## src/rtl/rle_decoding_queue_if.sv

```systemverilog
// Serial link between the coding-queue stream, the run-length decoder and the
// downstream bit consumer.
//   bit_input, wrreq : encoded bit and its valid strobe (producer -> decoder)
//   full             : decoder symbol buffer is full, code bits are dropped
//   bit_output       : decoded bit, valid while bit_valid is high
//   rdreq            : consumer takes bit_output when bit_valid && rdreq
//   run_done         : one-cycle pulse after the last bit of a run is taken
//   overflow         : sticky, a code bit arrived while full
//   bit_count        : decoded bits consumed, modulo 2^16
interface rle_decoding_queue_if;
  logic        bit_input;
  logic        wrreq;
  logic        full;
  logic        bit_output;
  logic        bit_valid;
  logic        rdreq;
  logic        run_done;
  logic        overflow;
  logic [15:0] bit_count;

  // Producer/consumer side.
  modport master (
    output bit_input, wrreq, rdreq,
    input  full, bit_output, bit_valid, run_done, overflow, bit_count
  );

  // Decoder side.
  modport slave (
    input  bit_input, wrreq, rdreq,
    output full, bit_output, bit_valid, run_done, overflow, bit_count
  );
endinterface

```

## src/rtl/rle_decoding_queue.sv

```systemverilog
// Run-length decoder at the receiving end of the coding-queue serial stream.
// Code bits arrive one per accepted wrreq as {value, length[LEN_W-1:0]} MSB
// first. Parsed symbols go into a 2-entry FIFO; the expander pops a symbol
// and emits its value length+1 times, one bit per bit_valid && rdreq
// handshake, reloading on the final handshake so consecutive runs stream
// without a bubble.
// Ports:
//   clk  : rising-edge clock
//   rst  : synchronous, active-high reset
//   bus  : rle_decoding_queue_if.slave (code input, decoded output, status)
module rle_decoding_queue #(
  parameter int LEN_W = 4
) (
  input logic                 clk,
  input logic                 rst,
  rle_decoding_queue_if.slave bus
);

  localparam int IDX_W = (LEN_W > 1) ? $clog2(LEN_W) : 1;
  localparam int REM_W = LEN_W + 1;  // holds up to 2^LEN_W

  typedef enum logic {
    S_VAL,
    S_LEN
  } parse_state_e;

  typedef struct packed {
    logic             value;
    logic [LEN_W-1:0] len;
  } symbol_t;

  // Parser state
  parse_state_e     state_q, state_d;
  logic             val_q, val_d;
  logic [LEN_W-1:0] len_q, len_d;
  logic [IDX_W-1:0] idx_q, idx_d;

  // Symbol buffer
  symbol_t          buf_q [2];
  logic             wr_ptr_q, rd_ptr_q;
  logic [1:0]       count_q, count_d;

  // Expander and registered outputs
  logic             run_val_q, run_val_d;
  logic [REM_W-1:0] rem_q, rem_d;
  logic             full_q;
  logic             bit_output_q;
  logic             bit_valid_q;
  logic             run_done_q;
  logic             overflow_q;
  logic [15:0]      bit_count_q;

  logic             accept;
  logic             push;
  logic             pop;
  logic             handshake;
  logic             last_bit;
  logic [LEN_W-1:0] len_shift;
  symbol_t          push_sym;
  symbol_t          head;

  // Bits offered while full are dropped; they never reach the parser.
  assign accept    = bus.wrreq && !full_q;
  assign handshake = (rem_q != '0) && bus.rdreq;
  assign last_bit  = handshake && (rem_q == REM_W'(1));
  // Reload either from idle or on the run's final handshake, so the next run
  // is presented on the very next cycle. The buffer is only read from its
  // registered contents, so a symbol pushed this edge is poppable next edge.
  assign pop       = (count_q != 2'd0) && ((rem_q == '0) || last_bit);
  assign head      = buf_q[rd_ptr_q];

  // Shifting in the incoming length bit; the cast drops the old MSB.
  assign len_shift = LEN_W'({len_q, bus.bit_input});
  assign push_sym  = '{value: val_q, len: len_shift};

  // Parser next state.
  always_comb begin
    // NOTE: every variable assigned here gets a default first, so no path
    // leaves it unassigned and no latch is inferred.
    state_d = state_q;
    val_d   = val_q;
    len_d   = len_q;
    idx_d   = idx_q;
    push    = 1'b0;
    if (accept) begin
      unique case (state_q)
        S_VAL: begin
          val_d   = bus.bit_input;
          idx_d   = IDX_W'(LEN_W - 1);
          state_d = S_LEN;
        end
        S_LEN: begin
          len_d = len_shift;
          if (idx_q == '0) begin
            push    = 1'b1;
            state_d = S_VAL;
          end else begin
            idx_d = idx_q - IDX_W'(1);
          end
        end
        default: state_d = S_VAL;
      endcase
    end
  end

  // Buffer occupancy and expander next state.
  always_comb begin
    count_d   = count_q;
    rem_d     = rem_q;
    run_val_d = run_val_q;
    if (push && !pop) begin
      count_d = count_q + 2'd1;
    end else if (pop && !push) begin
      count_d = count_q - 2'd1;
    end
    if (pop) begin
      rem_d     = REM_W'(head.len) + REM_W'(1);
      run_val_d = head.value;
    end else if (handshake) begin
      rem_d = rem_q - REM_W'(1);
    end
  end

  always_ff @(posedge clk) begin
    // NOTE: state registers use non-blocking assignments so every flop
    // samples the pre-edge values regardless of statement order.
    if (rst) begin
      state_q      <= S_VAL;
      val_q        <= 1'b0;
      len_q        <= '0;
      idx_q        <= '0;
      wr_ptr_q     <= 1'b0;
      rd_ptr_q     <= 1'b0;
      count_q      <= 2'd0;
      run_val_q    <= 1'b0;
      rem_q        <= '0;
      full_q       <= 1'b0;
      bit_output_q <= 1'b0;
      bit_valid_q  <= 1'b0;
      run_done_q   <= 1'b0;
      overflow_q   <= 1'b0;
      bit_count_q  <= '0;
    end else begin
      state_q      <= state_d;
      val_q        <= val_d;
      len_q        <= len_d;
      idx_q        <= idx_d;
      if (push) wr_ptr_q <= ~wr_ptr_q;
      if (pop)  rd_ptr_q <= ~rd_ptr_q;
      count_q      <= count_d;
      run_val_q    <= run_val_d;
      rem_q        <= rem_d;
      full_q       <= (count_d == 2'd2);
      bit_output_q <= (rem_d != '0) ? run_val_d : 1'b0;
      bit_valid_q  <= (rem_d != '0);
      run_done_q   <= last_bit;
      overflow_q   <= overflow_q | (bus.wrreq && full_q);
      bit_count_q  <= bit_count_q + 16'(handshake);
    end
  end

  // NOTE: buffer storage is not reset; occupancy and pointers are, and an
  // entry is never read before it has been written.
  always_ff @(posedge clk) begin
    if (push) buf_q[wr_ptr_q] <= push_sym;
  end

  assign bus.full       = full_q;
  assign bus.bit_output = bit_output_q;
  assign bus.bit_valid  = bit_valid_q;
  assign bus.run_done   = run_done_q;
  assign bus.overflow   = overflow_q;
  assign bus.bit_count  = bit_count_q;

endmodule

```

## src/flat_wrapper.sv

```systemverilog
// flat-port wrapper written by rule: the top's interface ports become plain ports
module rle_decoding_queue_flat 
#(
  parameter int LEN_W = 4
)
  (clk, rst, bus_bit_input, bus_wrreq, bus_rdreq, bus_full, bus_bit_output, bus_bit_valid, bus_run_done, bus_overflow, bus_bit_count);
  rle_decoding_queue_if bus_i ();
  input logic clk;
  input logic rst;
  input wire logic [$bits(bus_i.bit_input)-1:0] bus_bit_input;
  input wire logic [$bits(bus_i.wrreq)-1:0] bus_wrreq;
  input wire logic [$bits(bus_i.rdreq)-1:0] bus_rdreq;
  output wire logic [$bits(bus_i.full)-1:0] bus_full;
  output wire logic [$bits(bus_i.bit_output)-1:0] bus_bit_output;
  output wire logic [$bits(bus_i.bit_valid)-1:0] bus_bit_valid;
  output wire logic [$bits(bus_i.run_done)-1:0] bus_run_done;
  output wire logic [$bits(bus_i.overflow)-1:0] bus_overflow;
  output wire logic [$bits(bus_i.bit_count)-1:0] bus_bit_count;
  assign bus_i.bit_input = bus_bit_input;
  assign bus_i.wrreq = bus_wrreq;
  assign bus_i.rdreq = bus_rdreq;
  assign bus_full = bus_i.full;
  assign bus_bit_output = bus_i.bit_output;
  assign bus_bit_valid = bus_i.bit_valid;
  assign bus_run_done = bus_i.run_done;
  assign bus_overflow = bus_i.overflow;
  assign bus_bit_count = bus_i.bit_count;
  rle_decoding_queue #(.LEN_W(LEN_W)) u_core (.clk(clk), .rst(rst), .bus(bus_i));
endmodule
```

## config.mk

```make
export PLATFORM = ihp-sg13g2
export DESIGN_NAME = rle_decoding_queue_flat
export DESIGN_NICKNAME = d
export VERILOG_FILES = /design/src/rtl/rle_decoding_queue_if.sv /design/src/rtl/rle_decoding_queue.sv /design/src/flat_wrapper.sv
export SDC_FILE = /design/constraint.sdc
export NUM_CORES = 1
export LEC_CHECK = 0
export BUFFER_PORTS_ARGS = -buffer_cell sg13g2_buf_2
export CORE_MARGIN = 18
export CORE_UTILIZATION = 58
export DETAILED_ROUTE_END_ITERATION = 10
export PLACE_DENSITY = 0.85
export SYNTH_ARGS = -nofsm -noshare
export SYNTH_HDL_FRONTEND = slang
export SYNTH_SLANG_ARGS = --single-unit
```

## constraint.sdc

```tcl
create_clock -name clk -period 1.7 [get_ports clk]
set_input_delay 0.255 -clock clk [delete_from_list [all_inputs] [get_ports clk]]
set_output_delay 0.255 -clock clk [all_outputs]
set_load 0.02 [all_outputs]
```

==> out/results.txt, run 1 <==
Hold_buf cts: 0
Post_cts resized: 0
CTS tree: done
Post-route DRC: 0
Sum Neg Setup Slack: 0 ps
Worst-margin pin slew: 348 ps
Unrepaired setup endpoints after global routing: no
Clk slew on worst S/H paths: 50 ps
Vias in the first global route: 1,621
Well Taps: 0
Worst Path Class, Setup: reg2reg
Flops & latches, synth: 49
Nature of the critical path startpoint: flop
Post-Synthesis Cells: 217
Clock Tree Root: buf_4
CP max stage delay: 360 ps
Avg Cell Area, Syn: 19.4 sq um
DIE AREA: 14,700 sq um
HP Class: in2reg
TritonCTS Buffers: 9
Cell Chain, Critical Path: or4_1 > o21ai_1 > nor4_2 > nand4_1 > xor2_1 > nor2_1
Period minus WS final: 1490 ps
IO Port Bufs: 25
Drt first-iter violations: 50
P per Cell Area: 583 nW/um^2
Core Util, Final: 0.703
Post-synth top area share: 0.572
Pins over their fanout limit: 0
Max Slew Vio Count: 0
CTS max path bufs: 2
Yosys warns: 1
Cell Area, Synth: 4200 sq um
Hold Crit Depth: 2
First-pass GRT wire length: 9450 um
Hold Slack: 196 ps
Diodes inserted: 0
Final Hold Viols: 0
Pin count of the biggest net entering global routing: 9
Detailed Place HPWL: 4530 um
Fill count: 317
Post-route clock period utilization: 0.875
Share of cells above drive strength 1: 0.127
Drt total wl: 5850 um
# H-tree levels: 3
Post-DR wirelength/cell: 19.1 um
Antenna violations before repair: 0
Initial core utilization: 0.598
Distinct cells, synth: 29
Post-Layout Cell Count: 306
Via-to-Cell Ratio: 5.17
FP Rows: 22
Final setup fails: 0
Tot GR Track Use: 0.0584
Nets@finish: 306
Chip height: 121 um
Placed Instances: 290
Cells on worst reg2reg path: 6
Area leader, netlist: dfrbpq_1
Final ANT Viol Nets: 0
Placeable Area: 7030 sq um
Worst EP required: 1810 ps
CTS sink cnt: 49
Leak Pwr: 154 nW
1st-pass router iterations: 4
Critical path peak fanout: 7
Post CTS Setup Buffer Count: 0
Total power: 2.88 mW
Fmax: 672 MHz
Synth area leaders: dfrbpq_1 57%, mux2_1 6.9%, nor2_1 6.0%
Worst Clk Skew: 3.68 ps
Worst Setup End Kind: flop
Number of max-cap violations: 0
Seq/Total Area, Yosys: 0.572
RePlAce Congestion: 0.473
Area delta synth->final: 17.5%
Grt ovf: 0
Worst vdd rail ir drop: 4.22 mV
Relative slew slack: 0.861
I/O pins: 26
Outcome: completed
Critical path arrival: 1600 ps
Slowest-stage cell, CP: nor4_2
Vias: 1,583
Clock Latency Late Sink: 230 ps
Die extent in x: 121 um
-- path summary, 6_finish.rpt --
| check | startpoint | endpoint | slack [ps] |
|---|---|---|---|
| worst min-delay path | rst | u_core.rem_q[4] | 200 |
| worst min register to register | u_core.bus.overflow | u_core.bus.overflow | 290 |
| worst max-delay path | u_core.rem_q[3] | u_core.bus.bit_count[15] | 210 |
| worst max register to register | u_core.rem_q[3] | u_core.bus.bit_count[15] | 210 |
-- power breakdown --
group          internal (mW)  switching [mW]  total [mW]
Sequential              1.78          0.0895        1.87
Clock                  0.207           0.250       0.458
Combinational          0.268           0.281       0.549
-- layout by cell type (no fill, tap or decap), types with 5 or more instances in the layout --
| cell type | instances |
|---|---|
| nand3_1 | 7 |
| tiehi | 49 |
| inv_1 | 12 |
| xnor2_1 | 12 |
| xor2_1 | 14 |
| nor3_1 | 6 |
| nand4_1 | 5 |
| dfrbpq_1 | 49 |
| nand2b_1 | 5 |
| a21oi_1 | 8 |
| buf_1 | 6 |
| nor2b_1 | 9 |
| nor2_1 | 35 |
| o21ai_1 | 5 |
| nand2_1 | 11 |
| buf_2 | 25 |
| mux2_1 | 16 |
| buf_4 | 9 |
-- routing by layer --
layer,track usage,routed length [um],vias up
Metal4,0,66,0
Metal2,0.153,3450,667
Metal5,0,0,-
Metal1,-,-,897
Metal3,0.0886,2330,19
-- state kept, by name (all words and copies together) (netlist names), 2 cells and up, named ones only --
| name | count |
|---|---|
| u_core.bus.bit_count | 16 |
| u_core.buf_q | 10 |
| u_core.rem_q | 5 |
| u_core.len_q | 3 |
| u_core.count_q | 2 |
| u_core.idx_q | 2 |
-- critical path, delay by kind of cell (launching register included) --
kind,cells,cell delay [ps]
XOR/XNOR,1,130
AO/OA/AOI/OAI,1,190
AND/OR/NAND/NOR,4,810
flip-flops,1,230
-- cell usage after synthesis (all sizes together) --
master / n
inv: 5
nor2b: 10
nand3: 7
a22oi: 2
o21ai: 5
nor3: 8
mux2: 16
or2: 2
buf: 6
nand4: 5
nor2: 35
tiehi: 1
a221oi: 4
nor4: 1
and2: 4
nand2b: 5
nand2: 11
a21oi: 8
xnor2: 12
or4: 1
xor2: 14
and3: 4
nand3b: 1
dfrbpq: 49
and4: 1
-- layout make-up --
type	instances	area, sq um	share of cell area
Sequential cell	49	2400	0.486
Multi-Input combinational cell	156	1710	0.347
Tie cell	49	356	0.0720
Timing Repair Buffer	31	270	0.0548
Clock buffer	9	131	0.0265
Clock inverter	7	38.1	0.00772
Inverter	5	27.2	0.00551
-- logic make-up after synthesis --
family / share of synthesized area
AO/OA/AOI/OAI: 0.0471
XOR/XNOR: 0.0899
buffers and inverters: 0.0186
flip-flops: 0.572
multiplexers: 0.0691
other: 0.00173
AND/OR/NAND/NOR: 0.202
-- through the flow --
stage	instance area, sq um	worst slack (ps)
after global routing	4940	65.2
after floorplan	4550	439
after detailed placement	4770	247
after global placement	4770	306
final	4940	212
after CTS	4940	223
Note: power is estimated with default switching activity, not from simulation.
==> run 2, diff against run 1 <==
--- a/config.mk
+++ b/config.mk
@@ -10,6 +10,7 @@
 export CORE_UTILIZATION = 58
 export DETAILED_ROUTE_END_ITERATION = 10
 export PLACE_DENSITY = 0.85
+export REMOVE_ABC_BUFFERS = 1
 export SYNTH_ARGS = -nofsm -noshare
 export SYNTH_HDL_FRONTEND = slang
 export SYNTH_SLANG_ARGS = --single-unit
==> run 2 against run 1 <==
  * Critical path depth is the same
  * Non-clock buffer count grew 1
  * Via count shrank 1.3%
  * Global-route usage grew 0.16 points
  * Maximum frequency grew 3.0%
  * Largest power group unchanged
  * Sequential cell count is the same
  * Critical path type unchanged
  * Core utilization grew 0.10 points
  * Die area is the same
==> out/results.txt, run 2 (same netlist as run 1, synthesis figures left out) <==
P per Cell Area: 578 nW/um^2 (-0.84%)
CTS max path bufs: 2 (unchanged)
Unrepaired setup endpoints after global routing: no
Nature of the critical path startpoint: flop
Worst Path Class, Setup: reg2reg
Final ANT Viol Nets: 0 (unchanged)
Critical path arrival: 1550 ps (-50 ps)
First-pass GRT wire length: 9710 um (+2.7%)
Area delta synth->final: 17.7%
Detailed Place HPWL: 4480 um (-1.2%)
Well Taps: 0 (unchanged)
Post-route DRC: 0 (unchanged)
Nets@finish: 307 (+0.33%)
Hold Slack: 200 ps (+3.69 ps)
Die extent in x: 121 um (unchanged)
Max Slew Vio Count: 0 (unchanged)
Final Hold Viols: 0 (unchanged)
Pins over their fanout limit: 0 (unchanged)
Max FFs per register: 16 (unchanged)
HP Class: in2reg
Number of max-cap violations: 0 (unchanged)
Clock Latency Late Sink: 220 ps (about the same)
# H-tree levels: 3 (unchanged)
Pin count of the biggest net entering global routing: 9 (unchanged)
Initial core utilization: 0.598 (unchanged)
Share of cells above drive strength 1: 0.127 (-0.000415)
Via-to-Cell Ratio: 5.09 (-1.6%)
Vias in the first global route: 1,641 (+1.2%)
FP Rows: 22 (unchanged)
Placeable Area: 7030 sq um (unchanged)
Metal3 wire len: 2220 um (-4.5%)
1st-pass router iterations: 4 (unchanged)
Post-route clock period utilization: 0.850 (-0.0254)
Chip height: 121 um (unchanged)
Dpl ws: 289 ps (+41.7 ps)
Antenna violations before repair: 0 (unchanged)
Critical path peak fanout: 7 (unchanged)
Grt ovf: 0 (unchanged)
Diodes inserted: 0 (unchanged)
Drt total wl: 5840 um (-0.17%)
Most frequent cells in the layout: 49 x dfrbpq_1, 49 x tiehi, 35 x nor2_1
Reg-to-reg slack, setup: 250 ps (+40 ps)
Post-DR wirelength/cell: 19.0 um (-0.50%)
Leak Pwr: 153 nW (-0.95%)
I/O pins: 26 (unchanged)
Worst-margin pin slew: 329 ps (-19.4 ps)
Worst vdd rail ir drop: 7.23 mV (+71%)
Total power: 2.86 mW (-0.70%)
Clk slew on worst S/H paths: 50 ps (about the same)
Worst EP required: 1800 ps (about the same)
CTS sink cnt: 49 (unchanged)
DIE AREA: 14,700 sq um (unchanged)
CTS tree: done
Relative slew slack: 0.869 (+0.00775)
Core Util, Final: 0.704 (+0.00103)
IO Port Bufs: 25 (unchanged)
Worst Clk Skew: 5.97 ps (+2.29 ps)
Outcome: completed
Hold_buf cts: 0 (unchanged)
Tot GR Track Use: 0.0600 (+0.00156)
Fmax: 692 MHz (+3.0%)
TritonCTS Buffers: 9 (unchanged)
Metal2 WL: 3490 um (+1.1%)
Post_cts resized: 0 (unchanged)
Drt first-iter violations: 89 (+78%)
Period minus WS final: 1450 ps (-43.1 ps)
Clock Tree Root: buf_4
Final setup fails: 0 (unchanged)
Post CTS Setup Buffer Count: 0 (unchanged)
RePlAce Congestion: 0.468 (-1.0%)
Sum Neg Setup Slack: 0 ps (unchanged)
Final WS setup: 255 ps (+43.1 ps)
Worst Setup End Kind: flop
Vias: 1,562 (-1.3%)
Wire length on Metal4: 122 um (+85%)
==> run 2: report_power, final <==
part | internal, mW | switching (mW)
Sequential | 1.78 | 0.0872
Combinational | 0.268 | 0.266
Clock | 0.207 | 0.247
Total | 2.26 | 0.601
==> run 2: final cells by class <==
class | instances | area, sq um
Inverter | 5 | 27.2
Fill cell | 322 | 2080
Multi-Input combinational cell | 156 | 1710
Clock inverter | 7 | 38.1
Clock buffer | 9 | 131
Tie cell | 49 | 356
Timing Repair Buffer | 32 | 278
Sequential cell | 49 | 2400
==> run 2: worst max-delay path: stages, from the launching register on <==
cell,delay (ps)
dfrbpq_1,220
or4_1,180
o21ai_1,190
nor4_2,350
nand4_1,190
xor2_1,130
nor2_1,60
==> run 2: metrics by stage <==
stage               instance area [sq um]  std cells
floorplan                            4500        259
CTS                                  4940        307
detailed placement                   4780        291
global placement                     4780        291
global route                         4940        307
finish                               4940        307
==> run 2: path summary, 6_finish.rpt <==
kind	start	end	cells after the start
worst max-delay path	u_core.rem_q[2]	u_core.bus.bit_count[14]	6
worst min-delay path	rst	u_core.wr_ptr_q	2
worst max register to register	u_core.rem_q[2]	u_core.bus.bit_count[14]	6
worst min register to register	u_core.bus.overflow	u_core.bus.overflow	2
==> run 2: routing by layer <==
| layer | GRT usage | vias to the layer above | part of all wire |
|---|---|---|---|
| Metal1 | - | 896 | - |
| Metal2 | 0.166 | 650 | 0.60 |
| Metal3 | 0.0839 | 16 | 0.38 |
| Metal4 | 0 | 0 | 0.021 |
| Metal5 | 0 | - | 0 |
==> run 3, diff against run 2 <==
--- a/config.mk
+++ b/config.mk
@@ -5,12 +5,14 @@
 export SDC_FILE = /design/constraint.sdc
 export NUM_CORES = 1
 export LEC_CHECK = 0
+export ABC_AREA = 1
 export BUFFER_PORTS_ARGS = -buffer_cell sg13g2_buf_2
 export CORE_MARGIN = 18
-export CORE_UTILIZATION = 58
+export CORE_UTILIZATION = 57
 export DETAILED_ROUTE_END_ITERATION = 10
-export PLACE_DENSITY = 0.85
+export PLACE_DENSITY = 0.84
 export REMOVE_ABC_BUFFERS = 1
+export SLEW_MARGIN = 20
 export SYNTH_ARGS = -nofsm -noshare
 export SYNTH_HDL_FRONTEND = slang
 export SYNTH_SLANG_ARGS = --single-unit
==> run 3 against run 2 <==
  * Power increased by 1.9%
  * Critical path depth increased by 5
  * Via count increased by 12%
==> out/results.txt, run 3 <==
Metal2 Use GR: 0.174 (+0.00837)
Hold_buf cts: 0 (unchanged)
Post-Synthesis Cells: 252 (+16%)
GRT Max-Usage Layer: Metal2
P per Cell Area: 592 nW/um^2 (+2.4%)
CTS max path bufs: 2 (unchanged)
Metal3 wire len: 2370 um (+6.5%)
Flops & latches, synth: 49 (unchanged)
Most frequent cells in the layout: 49 x tiehi, 45 x dfrbpq_1, 42 x inv_1
Final WS setup: 120 ps (-135 ps)
Pins over their fanout limit: 0 (unchanged)
Post-route clock period utilization: 0.929 (+0.0794)
Placed Instances: 328 (+13%)
Number of max-cap violations: 0 (unchanged)
Metal2 WL: 3760 um (+7.6%)
Pin count of the biggest net entering global routing: 9 (unchanged)
Fmax: 633 MHz (-8.5%)
Drt first-iter violations: 63 (-29%)
CTS sink cnt: 49 (unchanged)
Well Taps: 0 (unchanged)
Reg-to-reg slack, setup: 120 ps (-130 ps)
Commonest non-fill, non-tap cell in the layout: tiehi
Sw Share: 0.221 (+0.0106)
RePlAce Congestion: 0.467 (-0.24%)
Chip height: 121 um (-0.28%)
Share of cells above drive strength 1: 0.140 (+0.0126)
Vias: 1,747 (+12%)
Critical path peak fanout: 5 (-2)
Via-to-Cell Ratio: 4.98 (-2.2%)
Sequential Power Share: 0.667 (+0.013)
Synth area leaders: dfrbpq_1 59%, nor2_1 6.4%, nand2_1 5.0%
Period minus WS final: 1580 ps (+135 ps)
Post-Layout Cell Count: 351 (+14%)
Total power: 2.91 mW (+1.9%)
P_int: 2.27 mW (+0.52%)
Critical path origin: u_core.rem_q[0]
First-pass GRT wire length: 9930 um (+2.2%)
Leak Pwr: 152 nW (-0.86%)
Seq. cell area: 2410 sq um (+0.30%)
Area leader, netlist: dfrbpq_1
Die extent in x: 121 um (-0.28%)
Nets@finish: 351 (+14%)
HP Class: in2reg
Detailed Place HPWL: 4830 um (+7.8%)
# H-tree levels: 3 (unchanged)
Critical path arrival: 1690 ps (+140 ps)
TritonCTS Buffers: 9 (unchanged)
1st-pass router iterations: 4 (unchanged)
Final setup fails: 0 (unchanged)
Cells on worst reg2reg path: 11 (+5)
Cell Area, Synth: 4100 sq um (-2.5%)
Worst r2r src: u_core.rem_q[0]
Post-synth top area share: 0.586 (+0.0147)
Max FFs per register: 16 (unchanged)
Multi-input logic area: 1420 sq um (-17%)
Fill count: 351 (+9.0%)
Seq/Total Area, Yosys: 0.586 (+0.0147)
Placeable Area: 7030 sq um (unchanged)
CTS tree: done
Gate power share: 0.174 (-0.013)
Yosys warns: 1 (unchanged)
Reg2reg end: u_core.bus.bit_count[15]
Metal3 Use GR: 0.0847 (+0.000816)
Most frequent cell after synthesis: dfrbpq_1
Antenna violations before repair: 0 (unchanged)
Clock Tree Root: buf_4
Drt total wl: 6260 um (+7.3%)
FP Rows: 22 (unchanged)
Hold Slack: 210 ps (+9.79 ps)
Clock share of power: 0.159 (about the same)
Worst Setup EP: u_core.bus.bit_count[15]
Initial core utilization: 0.583 (-0.0150)
Worst-margin pin slew: 272 ps (-56.9 ps)
Metal4 Usage GRT: 0 (unchanged)
Outcome: completed
Diodes inserted: 0 (unchanged)
Vias in the first global route: 1,749 (+6.6%)
DIE AREA: 14,600 sq um (-0.56%)
Max Slew Vio Count: 0 (unchanged)
IO Port Bufs: 25 (unchanged)
Avg Cell Area, Syn: 16.3 sq um (-16%)
Sw power: 643 uW (+7.1%)
Clock Latency Late Sink: 230 ps (about the same)
Post-route DRC: 0 (unchanged)
I/O pins: 26 (unchanged)
Clk slew on worst S/H paths: 50 ps (about the same)
Relative slew slack: 0.892 (+0.0227)
Worst vdd rail ir drop: 3.89 mV (-46%)
Worst Path Class, Setup: reg2reg
Tot GR Track Use: 0.0620 (+0.00204)
Grt ovf: 0 (unchanged)
Synth top cells by count: 49 x dfrbpq_1, 36 x nor2_1, 35 x inv_1
Dpl ws: -128 ps (-416 ps)
Final ANT Viol Nets: 0 (unchanged)
Worst EP required: 1810 ps (about the same)
Nature of the critical path startpoint: flop
Main synth FF type: dfrbpq_1
Post-DR wirelength/cell: 17.8 um (-6.2%)
Worst Setup End Kind: flop
Area delta synth->final: 20.1%
Worst Clk Skew: 5.85 ps (-0.123 ps)
Final Hold Viols: 0 (unchanged)
Wire length on Metal4: 138 um (+13%)
Distinct cells, synth: 28 (-3.4%)
## run 3: cell count changes after synthesis, sizes merged, moves of 3 or more
cell,previous run,this run
nand2,11,29
and2,4,1
xor2,14,1
nor2b,10,3
xnor2,12,3
and3,4,0
inv,5,38
a221oi,4,1
nor3,8,21
o21ai,5,20
a21oi,8,17
mux2,16,2
## run 3: cell families (layout without fill, tap and decap cells)
kind of cell    Yosys count  in the layout  share of synthesized area
simple gates            112            112                      0.233
other cells               1             49                    0.00177
compound gates           40             40                     0.0908
buf+inv                  44             95                     0.0651
xor+xnor                  4              4                     0.0142
mux                       2              2                    0.00886
flops                    49             49                      0.586
## run 3: how the worst min path moves through the flow
stage	startpoint	endpoint	slack [ps]	cells after the start
after global routing	rst	u_core.bus.bit_count[2]	200	2
after global placement	u_core.bus.overflow	u_core.bus.overflow	270	2
after floorplan	u_core.rd_ptr_q	flop	260	1
after CTS	rst	u_core.bus.bit_count[4]	200	2
after detailed placement	u_core.buf_q[0][3]	u_core.buf_q[0][3]	280	2
final	rst	u_core.bus.bit_count[2]	210	2
## run 3: layer usage
| layer | up-vias | part of all wire |
|---|---|---|
| Metal1 | 997 | - |
| Metal2 | 724 | 0.60 |
| Metal3 | 26 | 0.38 |
| Metal4 | 0 | 0.022 |
| Metal5 | - | 0 |
## run 3: per-stage QoR
stage	util	TNS (ps)	instance area, sq um
floorplan	-	0	4400
global placement	0.668	-22.6	4690
detailed placement	0.668	-239	4690
CTS	0.697	0	4900
global route	0.700	-53.4	4920
finish	0.700	0	4920
## run 3: power groups by stage
stage | clock network, mW | registers (mW) | logic, mW
floorplan | 0 | 1.96 | 0.353
global placement | 0 | 1.96 | 0.482
detailed placement | 0 | 1.96 | 0.503
CTS | 0.475 | 1.94 | 0.506
global route | 0.520 | 1.96 | 0.573
finish | 0.462 | 1.94 | 0.507
## run 3: area by class of cell
class,instances,share of cell area
clock buffer,9,0.0266
clock inverter,7,0.00775
inverter,38,0.0454
multi-input combinational,158,0.289
sequential,49,0.489
tie,49,0.0723
timing repair buffer,41,0.0697
## run 3: worst max-delay path: stages, from the launching register on
cell	delay, ps
dfrbpq_2	230
inv_4	30
nand4_1	60
nand4_1	150
nor3_2	120
nand4_1	170
nor3_2	120
nand4_1	170
nor3_2	190
nand2_2	100
nand2b_2	30
nor2b_2	90
## run 3: repair_timing
| item | CTS | global route |
|---|---|---|
| pin swaps | 5 | 6 |
| setup buffers | 5 | 2 |
| gates resized for setup | 0 | 4 |
| setup endpoints to repair | 4 | 5 |
